<file path="src/rtl/led_fader.sv">
// rtl/led_fader.sv - PWM LED driver where each channel snaps to full brightness and decays linearly
// Levels reload on a lit pattern bit, then lose one step per prescaler tick down to zero.
module led_fader #(
    parameter int PWM_BITS  = 8,
    parameter int DECAY_DIV = 65536,
    parameter int CHANNELS  = 4
) (
    input  logic                clk,
    input  logic                rst,
    input  logic [CHANNELS-1:0] pattern,
    output logic [CHANNELS-1:0] led_out,
    output logic                active
);
    localparam int                  PS_W    = (DECAY_DIV > 1) ? $clog2(DECAY_DIV) : 1;
    localparam logic [PWM_BITS-1:0] LVL_MAX = {PWM_BITS{1'b1}};
    localparam logic [PS_W-1:0]     PS_LAST = PS_W'(DECAY_DIV - 1);

    logic [PWM_BITS-1:0]               r_pwm_cnt;
    logic [PS_W-1:0]                   r_prescaler;
    logic [CHANNELS-1:0][PWM_BITS-1:0] r_level;
    logic [CHANNELS-1:0]               r_led_out;
    logic                              r_active;

    logic                              w_tick;
    logic [CHANNELS-1:0][PWM_BITS-1:0] w_level_nxt;
    logic [CHANNELS-1:0]               w_led_nxt;
    logic                              w_any_lit;

    assign w_tick = (r_prescaler == PS_LAST);

    // A high pattern bit outranks a coincident decay tick; decay saturates at zero.
    always_comb begin
        w_level_nxt = r_level;
        w_led_nxt   = '0;
        w_any_lit   = 1'b0;
        for (int i = 0; i < CHANNELS; i++) begin
            if (pattern[i]) begin
                w_level_nxt[i] = LVL_MAX;
            end else if (w_tick && (r_level[i] != '0)) begin
                w_level_nxt[i] = r_level[i] - 1'b1;
            end
            w_led_nxt[i] = (r_pwm_cnt < r_level[i]);
            if (r_level[i] != '0) begin
                w_any_lit = 1'b1;
            end
        end
    end

    always_ff @(posedge clk) begin
        if (rst) begin
            r_pwm_cnt   <= '0;
            r_prescaler <= '0;
            r_level     <= '0;
            r_led_out   <= '0;
            r_active    <= 1'b0;
        end else begin
            r_pwm_cnt   <= r_pwm_cnt + 1'b1;
            r_prescaler <= w_tick ? '0 : r_prescaler + 1'b1;
            r_level     <= w_level_nxt;
            r_led_out   <= w_led_nxt;
            r_active    <= w_any_lit;
        end
    end

    assign led_out = r_led_out;
    assign active  = r_active;

endmodule
</file>
<file path="config.mk">
export PLATFORM = ihp-sg13g2
export DESIGN_NAME = led_fader
export DESIGN_NICKNAME = d
export VERILOG_FILES = /design/src/rtl/led_fader.sv
export SDC_FILE = /design/constraint.sdc
export NUM_CORES = 1
export LEC_CHECK = 0
export BUFFER_PORTS_ARGS = -buffer_cell sg13g2_buf_2
export CORE_UTILIZATION = 50
export DETAILED_ROUTE_END_ITERATION = 8
export GPL_TIMING_DRIVEN = 1
export PLACE_DENSITY = 0.71
export RECOVER_POWER = 100
export REMOVE_ABC_BUFFERS = 1
export SLEW_MARGIN = 25
export SYNTH_ARGS = -nofsm -noshare
export SYNTH_HDL_FRONTEND = slang
export SYNTH_SLANG_ARGS = --single-unit
</file>
<file path="constraint.sdc">
create_clock -name clk -period 1.2 [get_ports clk]
set_input_delay 0.18 -clock clk [delete_from_list [all_inputs] [get_ports clk]]
set_output_delay 0.18 -clock clk [all_outputs]
set_load 0.02 [all_outputs]
</file>
Word level (Yosys, flattened, before mapping)
Cells that the tools add are included.
{ "word_totals": {"reg_bits": 61, "elab_cells": 44} }
{ "op_classes": {"addsub": 6, "order_cmp": 4, "n_eq_ne": 1, "mux": 12, "n_reduce_logical": 13} }
{ "op_table": {"columns": ["operator", "count"], "rows": [
  ["2-to-1 mux 8 bit", 8],
  ["less-than comparator 8 bit", 4],
  ["nonzero test 8 bit", 4],
  ["subtractor 8 x 1 -> 8 bit (second input constant)", 4],
  ["adder 16 x 1 -> 16 bit (second input constant)", 1],
  ["equality test 16 bit (second input constant)", 1],
  ["adder 8 x 1 -> 8 bit (second input constant)", 1],
  ["nonzero test 2 bit", 4],
  ["logical AND 1 bit", 4],
  ["2-to-1 mux 1 bit", 4],
  ["OR reduction 2 bit", 1]
]} }

Longest topological paths before layout
Gate-level depths: netlist of run 1.
{ "depth": {"word_depth": 5, "depth_mapped": 8} }

Worst setup path after synthesis of run 1
OpenSTA, ideal clock, no wires.
{ "synth_timing": {"path_kind": "reg-to-reg", "startpoint": "register r_prescaler[1]", "endpoint": "register r_level[21] (netlist name)", "arrival_time_ns": 1.188, "required_time_ns": 1.074, "slack_ns": -0.114, "stages_incl_launch_ff": 9, "cell_sequence": "dfrbpq_1 > and4_1 > buf_2 > and3_1 > buf_4 > nand4_1 > nor3_1 > xnor2_1 > a21oi_1"} }
{ "synth_between": {"elab_chain_len": 3} }
{ "synth_rtl": {"columns": ["element", "line_no", "rtl"], "rows": [
  ["start, declared", "19", "logic [PS_W-1:0] r_prescaler;"],
  ["start signal, assigned", "58", "r_prescaler <= w_tick ? '0 : r_prescaler + 1'b1;"],
  ["equality test 16 bit", "29", "assign w_tick = (r_prescaler == PS_LAST);"],
  ["logical AND 1 bit", "39", "end else if (w_tick && (r_level[i] != '0)) begin"],
  ["nonzero test 2 bit (no line)", null, null],
  ["end signal, assigned", "59", "r_level <= w_level_nxt;"],
  ["end, declared", "20", "logic [CHANNELS-1:0][PWM_BITS-1:0] r_level;"]
]} }
No other way between the ends.
A chain may end at the register's enable or synchronous reset.

Worst setup path in the final report of run 1
{ "layout_timing": {"startpoint": "register r_prescaler[7]", "endpoint": "register r_level[5] (netlist name)"} }
Same word-level chain as after synthesis.

==> results of run 1 <==
==> cell families after synthesis <==
kind of cell    after synthesis
other cells                   1
compound gates               77
buf+inv                      34
xor+xnor                     39
simple gates                161
flops                        61
==> registers in the layout, indices dropped and copies added (netlist names) <==
| register | count |
|---|---|
| active | 1 |
| led_out | 4 |
| r_prescaler | 16 |
| r_pwm_cnt | 8 |
| r_level | 32 |
==> area by class of cell <==
| cell class | count | area, µm² | area share (%) |
|---|---|---|---|
| Tie cell | 61 | 443 | 5.74 |
| Clock buffer | 17 | 392 | 5.08 |
| Clock inverter | 3 | 16.3 | 0.212 |
| Inverter | 22 | 122 | 1.58 |
| Multi-Input combinational cell | 277 | 2930 | 37.9 |
| Timing Repair Buffer | 87 | 824 | 10.7 |
| Sequential cell | 61 | 2990 | 38.8 |
==> metrics by stage <==
stage	power, mW	instances	setup TNS, ns	worst slack, ns
CTS	4.87	526	-1.70	-0.126
floorplan	3.13	421	-5.07	-0.291
global route	5.03	528	-4.51	-0.177
finish	4.84	528	-1.55	-0.117
global placement	3.24	501	-2.29	-0.114
detailed placement	3.25	501	-3.65	-0.156
==> path summary, 6_finish.rpt <==
check,startpoint,to,slack (ns),cells after the start
max,r_prescaler[7],r_level[5],-0.12,8
min,pattern[0],r_level[7],0.04,3
max reg2reg,r_prescaler[7],r_level[5],-0.12,8
min reg2reg,r_prescaler[15],r_prescaler[15],0.32,2
==> power groups by stage <==
stage	Clock [mW]	Combinational [mW]	Sequential, mW
after floorplan	0	0.187	2.94
after global placement	0	0.304	2.93
after detailed placement	0	0.312	2.94
after CTS	1.63	0.322	2.92
after global routing	1.73	0.371	2.93
final	1.59	0.332	2.92
==> worst reg2reg max path, stage by stage (launching register included) <==
cell      delay, ns
dfrbpq_1       0.19
and4_1         0.18
and3_2         0.20
buf_8          0.10
nand4_1        0.09
buf_4          0.11
nor4_2         0.11
xnor2_1        0.13
a21oi_1        0.09
==> routing by layer <==
metal / track usage (%) / part of all wire [%]
Metal4: 0.0876 / 4.8
Metal3: 10.8 / 42
Metal5: 0 / 0
Metal2: 19.4 / 53
==> synth_stat cells <==
cell type	instances	area [µm²]
nor2_1	42	305
xor2_1	13	189
buf_2	2	18.1
nor4_1	8	87.1
nor2b_1	21	191
inv_1	22	120
dfrbpq_1	61	2990
and4_1	3	43.5
nand4_1	5	54.4
buf_4	1	14.5
nand3_1	10	90.7
buf_1	9	65.3
nor3_2	1	16.3
tiehi	1	7.26
nand2_2	2	21.8
a21oi_1	40	363
a221oi_1	8	116
or3_1	2	25.4
a21o_1	2	25.4
o21ai_1	23	209
nand2b_1	13	118
a22oi_1	4	43.4
or4_1	5	72.6
and3_1	1	12.7
and2_1	5	45.4
nor4_2	2	43.5
or2_1	5	45.4
nand2_1	18	131
nor3_1	18	163
xnor2_1	26	377
==> what timing repair did <==
action / 4_1_cts / 5_1_grt
pin swaps: 13 / 19
endpoints found under the setup margin: 41 / 49
setup buffers: 5 / 2
gates resized for setup: 24 / 21
hold buffers: 0 / 0
==> flow_summary_export.csv, run 1 <==
group,metric,value,unit
outcome,status,"finished, violations left",
outcome,violations,"fanout limit, setup timing",
global_route,track_usage,7.31,%
final_layout,fillCellCount,563,
routing,vias_per_cell,5.59,
sta,max_slew_margin,92.4,%
final_layout,final_cell_mix,"buf_1 (62), tiehi (61), dfrbpq_1 (58)",
sta,worst_pin_slew,0.191,ns
floorplanning,num_io_pins,11,
floorplanning,tap_cells,0,
global_route,grt_pass1_wl,17.5,mm
worst_setup_path,endpoint_kind,"flip-flop",
logic_synthesis,synth_xor_area_share,9.43,%
worst_setup_path,worst-path-max-fanout,4,
pwr,p_int,4.00,mW
worst_setup_path,crit_family,"simple AND/OR/NAND/NOR gates",
sta,hold_violations,0,
routing,drt-metal2-wl,5.67,mm
global_route,grt_antenna_before_repair,0,
logic_synthesis,synthCells,373,
routing,wl_metal3,4.46,mm
worst_setup_path,criticalPathCategory,"reg -> reg",
logic_synthesis,synthesis.area,0.00600,mm²
pwr,switching_share,17.4,%
clocking,clkSlewWorstSetupHoldPaths,0.03,ns
pwr,pwr-share-seq,60.3,%
worst_setup_path,worst-endpoint-required,1.40,ns
worst_setup_path,worst_ep_arrival_time,1.52,ns
worst_setup_path,crit_slowest_cell,"and3_2",
sta,skew,0.00960,ns
routing,route.vias.total,2953,
worst_setup_path,start_kind,"flip-flop",
logic_synthesis,synthMuxAreaShare,0,%
routing,drcViolationCount,0,
placed_design,placed_area,0.00699,mm²
routing,drt_iter0_drc,234,
logic_synthesis,synth_compound_area_share,12.6,%
worst_setup_path,worstPathCellList,"and4_1, and3_2, buf_8, nand4_1, buf_4, nor4_2, xnor2_1, a21oi_1",
pwr,pwr-share-comb,6.9,%
routing,wl_metal4,511,µm
clocking,clk_latency,0.34,ns
clocking,cts_tree,"done",
clocking,clockRootBuffer,"buf_4",
logic_synthesis,synth-seq-cells,61,
pwr,peakVddDrop,0.00815,V
routing,finalWirelength,10.6,mm
final_layout,final_common_cell,"buf_1",
sta,worst_slack,-0.117,ns
logic_synthesis,yosys.area_share.simple,24.4,%
global_route,grt_pass1_vias,2950,
floorplanning,chipHeight,145,µm
global_route,grt_max_degree,17,
sta,setup_viol,29,
placed_design,hpwlAfterDp,7.76,mm
pwr,switching_power,0.840,mW
run,drv_cap,0,
final_layout,stdcell_area,0.00772,mm²
routing,post_drt_wl_per_cell,20.2,µm
routing,dr.pass1.iters,4,
routing,drtAntennaViolNets,0,
placed_design,io_buffers,10,
logic_synthesis,yosysUniqueCellTypes,30,
floorplanning,die_w,145,µm
worst_setup_path,path_buf_inv,2,
logic_synthesis,seq_area_frac_synth,49.8,%
logic_synthesis,synth_comb_area_leader,"simple AND/OR/NAND/NOR gates",
pwr,power_density,627,mW/mm²
logic_synthesis,yosys_warnings,1,
clocking,cts-htree-levels,4,
final_layout,drive_gt1_share,13.8,%
logic_synthesis,synth.avg_cell_area,16.1,µm²
final_layout,nNetsFinal,533,
final_layout,syn_to_final_growth,28.6,%
sta,drv_slew,0,
sta,finalCritPeriodShare,110,%
final_layout,fin_util,66.9,%
global_route,overflow,0,
placed_design,gp_congestion,0.469,
clocking,clockBufferDepth,2,
sta,holdWs,0.0365,ns
clocking,cts_sinks,61,
worst_setup_path,critical-path-max-stage-delay,0.20,ns
sta,rsz0062_at_grt,"yes",
pwr,power.leakage,282,nW
clocking,numCtsBuffers,17,
sta,fmax,0.759,GHz
floorplanning,dieArea,0.0209,mm²
sta,drv_fanout,1,
pwr,clkPwrFrac,32.8,%
floorplanning,rows,28,
floorplanning,start_util,52.0,%
sta,min_period,1.32,ns
min_path,hold_class,"in -> reg",
final_layout,diodes,0,
floorplanning,core-area,0.0115,mm²
Power figures use the tool's default switching activity.
==> run 2: changes to the inputs <==
- SETUP_SLACK_MARGIN: unset -> 0.3
==> flow_summary_export.csv, run 2 (synthesis results as in run 1) <==
group,metric,value,unit
sta,setup_viol,39,
final_layout,largest_reg_flops,32,
global_route,grt_pass1_wl,18.1,mm
routing,dr.pass1.iters,4,
worst_setup_path,crit_slowest_cell,"and3_2",
sta,finalSetupTns,-2.55,ns
placed_design,dpl.cell_count,501,
floorplanning,dieArea,0.0209,mm²
global_route,overflow,0,
sta,finalCritPeriodShare,112,%
placed_design,post-place-ws,-0.156,ns
sta,drv_slew,0,
final_layout,final_cell_mix,"buf_1 (71), tiehi (61), dfrbpq_1 (46)",
final_layout,fillCellCount,553,
routing,drcViolationCount,0,
pwr,power_density,604,mW/mm²
run,drv_cap,0,
routing,drt_iter0_drc,208,
clocking,clockRootBuffer,"buf_4",
routing,wl_metal3,4.63,mm
routing,route.vias.total,3039,
clocking,clkSlewWorstSetupHoldPaths,0.03,ns
sta,min_period,1.34,ns
worst_setup_path,path_depth,8,
floorplanning,core-area,0.0115,mm²
final_layout,fin_util,70.4,%
outcome,status,"finished, violations left",
pwr,total_power,4.91,mW
worst_setup_path,rrSetupSlack,-0.14,ns
sta,worst_pin_slew,0.190,ns
pwr,power.leakage,263,nW
floorplanning,start_util,52.0,%
worst_setup_path,crit_family,"simple AND/OR/NAND/NOR gates",
global_route,track_usage,7.53,%
worst_setup_path,endpoint_kind,"flip-flop",
placed_design,io_buffers,10,
global_route,grt_antenna_before_repair,0,
routing,vias_per_cell,5.54,
min_path,hold_depth,2,
clocking,cts_sinks,61,
worst_setup_path,start_kind,"flip-flop",
worst_setup_path,path_buf_inv,2,
outcome,violations,"fanout limit, setup timing",
sta,fmax,0.744,GHz
worst_setup_path,worstPathCellList,"and4_1, and3_2, buf_8, nand4_1, buf_4, nor4_2, xnor2_1, a21oi_1",
clocking,cts-htree-levels,4,
worst_setup_path,worst-path-max-fanout,4,
floorplanning,rows,28,
min_path,hold_class,"in -> reg",
sta,max_slew_margin,92.4,%
final_layout,syn_to_final_growth,35.3,%
final_layout,final_cell_count_no_fill,549,
min_path,worstHoldStart,"rst",
min_path,holdPathEnd,"r_level[6]",
final_layout,top_regs,"r_level (32), r_prescaler (16), r_pwm_cnt (8)",
clocking,numCtsBuffers,17,
sta,hold_violations,0,
floorplanning,tap_cells,0,
clocking,clk_latency,0.33,ns
floorplanning,num_io_pins,11,
floorplanning,die_w,145,µm
sta,rsz0062_at_grt,"yes",
worst_setup_path,r2r_start,"r_prescaler[7]",
sta,skew,0.00690,ns
pwr,peakVddDrop,0.00774,V
routing,wl_metal4,418,µm
final_layout,final_common_cell,"buf_1",
final_layout,diodes,0,
worst_setup_path,critical-path-max-stage-delay,0.22,ns
worst_setup_path,worst-endpoint-required,1.40,ns
final_layout,drive_gt1_share,22.0,%
worst_setup_path,criticalPathCategory,"reg -> reg",
worst_setup_path,timing.rr.end,"r_level[5]",
floorplanning,chipHeight,145,µm
routing,finalWirelength,11.2,mm
worst_setup_path,worstRegToRegCells,8,
global_route,grt_pass1_vias,3029,
final_layout,largest-register,"r_level",
placed_design,gp_congestion,0.469,
global_route,grt_max_degree,17,
routing,post_drt_wl_per_cell,20.4,µm
placed_design,hpwlAfterDp,7.76,mm
sta,worst_slack,-0.144,ns
routing,drt-metal2-wl,6.14,mm
sta,drv_fanout,1,
clocking,cts_tree,"done",
routing,drtAntennaViolNets,0,
final_layout,nNetsFinal,554,
worst_setup_path,worst_ep_arrival_time,1.55,ns
clocking,clockBufferDepth,2,
[run 2: area by class of cell]
type / instances / area, µm² / share of cell area, %
Clock buffer: 17 / 392 / 4.83
Clock inverter: 3 / 16.3 / 0.201
Inverter: 22 / 123 / 1.52
Multi-Input combinational cell: 277 / 3040 / 37.4
Sequential cell: 61 / 3020 / 37.1
Tie cell: 61 / 443 / 5.45
Timing Repair Buffer: 108 / 1100 / 13.5
[run 2: metal layers]
layer	share of wire, %	global-route usage, %
Metal2	55	19.9
Metal3	41	11.3
Metal4	3.7	0
Metal5	0	0
[run 2: power breakdown]
group | switching, mW | internal, mW
logic | 0.207 | 0.172
clock network | 0.589 | 1.01
registers | 0.0709 | 2.86
[run 2: repair_timing]
action	CTS	global route
hold buffers	0	0
setup buffers	17	11
pin swaps	35	40
resized for setup	70	36
setup endpoints to repair	55	58
[run 2: per-stage QoR]
stage	hold slack, ns	instance area (µm²)
global placement	0.315	6990
floorplan	0.233	6340
CTS	0.0139	7930
finish	0.0255	8120
global route	0.000660	8120
detailed placement	0.315	6990
[run 2: how the worst max path moves through the flow]
stage | from | end | slack, ns
3_3_place_gp | r_prescaler[7] | r_level[11] | -0.11
3_5_place_dp | r_prescaler[7] | r_level[21] | -0.16
6_report | r_prescaler[7] | r_level[5] | -0.14
2_1_floorplan | r_prescaler[1] | r_level[13] | -0.29
4_1_cts | r_prescaler[2] | r_level[5] | -0.13
5_1_grt | r_level[8] | r_level[13] | -0.20
==> run 3: changes to the inputs <==
- PLACE_DENSITY: 0.71 -> 0.69
- clock period: 1.2 -> 1.6 ns (I/O delays scaled with it)
==> flow_summary_export.csv, run 3 (synthesis results as in run 1) <==
group,metric,value,unit
global_route,grt_antenna_before_repair,0,
clocking,clockBufferDepth,2,
placed_design,hpwlAfterDp,7.01,mm
final_layout,final_cell_mix,"tiehi (61), dfrbpq_1 (55), buf_1 (47)",
worst_setup_path,path_buf_inv,3,
worst_setup_path,crit_slowest_cell,"dfrbpq_1",
routing,drcViolationCount,0,
worst_setup_path,endpoint_kind,"flip-flop",
sta,worst_pin_slew,0.239,ns
worst_setup_path,criticalPathCategory,"reg -> reg",
sta,finalSetupTns,0,ns
final_layout,top_regs,"r_level (32), r_prescaler (16), r_pwm_cnt (8)",
routing,drt_iter0_drc,164,
final_layout,diodes,0,
pwr,power_density,497,mW/mm²
sta,drv_slew,0,
worst_setup_path,crit_family,"simple AND/OR/NAND/NOR gates",
worst_setup_path,worstPathCellList,"and4_1, and3_1, buf_1, nand4_1, buf_1, nor3_2, buf_1, nor2b_1, a21oi_1",
floorplanning,start_util,52.0,%
sta,fmax,0.717,GHz
routing,wl_metal3,4.13,mm
pwr,peakVddDrop,0.00360,V
clocking,clockRootBuffer,"buf_4",
sta,min_period,1.39,ns
floorplanning,rows,28,
worst_setup_path,worst-endpoint-required,1.81,ns
sta,rsz0062_at_grt,"yes",
placed_design,gp_congestion,0.457,
outcome,status,"finished, violations left",
final_layout,largest-register,"r_level",
pwr,power.leakage,300,nW
worst_setup_path,worst-path-max-fanout,7,
floorplanning,core-area,0.0115,mm²
clocking,cts-htree-levels,4,
routing,wl_metal4,258,µm
sta,setup_viol,0,
floorplanning,tap_cells,0,
global_route,grt_max_degree,17,
run,drv_cap,0,
global_route,track_usage,6.76,%
worst_setup_path,worst_ep_arrival_time,1.60,ns
sta,drv_fanout,1,
clocking,cts_tree,"done",
sta,finalCritPeriodShare,87.2,%
global_route,overflow,0,
clocking,numCtsBuffers,17,
floorplanning,die_w,145,µm
sta,skew,0.00210,ns
placed_design,dpl.cell_count,449,
routing,vias_per_cell,5.52,
final_layout,final_common_cell,"tiehi",
routing,drtAntennaViolNets,0,
sta,max_slew_margin,90.5,%
final_layout,drive_gt1_share,8.70,%
final_layout,syn_to_final_growth,20.1,%
global_route,grt_pass1_wl,16.2,mm
routing,drt-metal2-wl,5.50,mm
worst_setup_path,critical-path-max-stage-delay,0.22,ns
min_path,hold_class,"in -> reg",
floorplanning,num_io_pins,11,
final_layout,final_cell_count_no_fill,494,
floorplanning,chipHeight,145,µm
final_layout,largest_reg_flops,32,
clocking,clk_latency,0.33,ns
worst_setup_path,crit_path_frequent_cell,"buf_1",
routing,route.vias.total,2725,
routing,dr.pass1.iters,4,
clocking,cts_sinks,61,
routing,finalWirelength,9.90,mm
sta,hold_violations,0,
placed_design,io_buffers,10,
routing,post_drt_wl_per_cell,20.0,µm
final_layout,nNetsFinal,499,
outcome,violations,"fanout limit",
global_route,grt_pass1_vias,2741,
floorplanning,dieArea,0.0209,mm²
worst_setup_path,start_kind,"flip-flop",
clocking,clkSlewWorstSetupHoldPaths,0.03,ns
run 3: cell types whose count changed in the layout (fill, tap and decap cells not counted), moves of 7 or more:
cell	before	now
nor3_2	13	5
dfrbpq_1	46	55
nor2b_2	7	0
buf_2	17	6
buf_1	71	47
buf_8	31	16
nor2b_1	14	21
nor3_1	6	14
nor2_2	12	2
nor2_1	30	40
dfrbpq_2	15	6
run 3: path summary, 6_finish.rpt:
path | to | startpoint | slack (ns) | cells past startpoint
setup / recovery | r_level[3] | r_prescaler[0] | 0.21 | 9
hold / removal | r_prescaler[15] | rst | 0.10 | 2
setup reg to reg | r_level[3] | r_prescaler[0] | 0.21 | 9
hold reg to reg | r_prescaler[0] | r_prescaler[0] | 0.32 | 1
run 3: metrics by stage:
| stage | power, mW | hold slack [ns] | worst slack (ns) | util, % | instance area, µm² |
|---|---|---|---|---|---|
| final | 3.58 | 0.101 | 0.205 | 62.5 | 7210 |
| after global routing | 3.72 | 0.0651 | 0.117 | 62.5 | 7210 |
| after CTS | 3.61 | 0.0502 | 0.301 | 62.0 | 7150 |
| after detailed placement | 2.42 | 0.303 | 0.0884 | 56.9 | 6560 |
| after global placement | 2.41 | 0.291 | 0.154 | 56.9 | 6560 |
| after floorplan | 2.35 | 0.281 | 0.109 | - | 6340 |
run 3: layer usage:
layer / track usage [%] / part of all wire [%] / up-vias
Metal5: 0 / 0 / -
Metal4: 0 / 2.6 / 0
Metal3: 10.2 / 42 / 53
Metal2: 17.7 / 56 / 1164
Metal1: - / - / 1508
run 3: area by class of cell:
cell class	count	area, µm²
tie	61	443
inverter	22	120
fill	608	4320
clock inverter	3	16.3
timing repair buffer	53	396
clock buffer	17	392
multi-input combinational	277	2840
sequential	61	3000
run 3: worst register-to-register path, stage by stage, from the launching register on:
cell	delay [ns]
dfrbpq_1	0.22
and4_1	0.19
and3_1	0.21
buf_1	0.11
nand4_1	0.08
buf_1	0.14
nor3_2	0.13
buf_1	0.10
nor2b_1	0.03
a21oi_1	0.07
run 3: repair_timing:
item | in CTS | in global routing
gates resized for setup | 19 | 13
setup buffers | 11 | 14
endpoints found under the hold margin | 0 | 0
hold buffers | 0 | 0
endpoints found under the setup margin | 36 | 39
pin swaps | 6 | 11
run 3: where the power goes:
group	internal [mW]	switching [mW]
Combinational	0.0894	0.120
Clock	0.757	0.416
Sequential	2.14	0.0621
Total	2.99	0.598
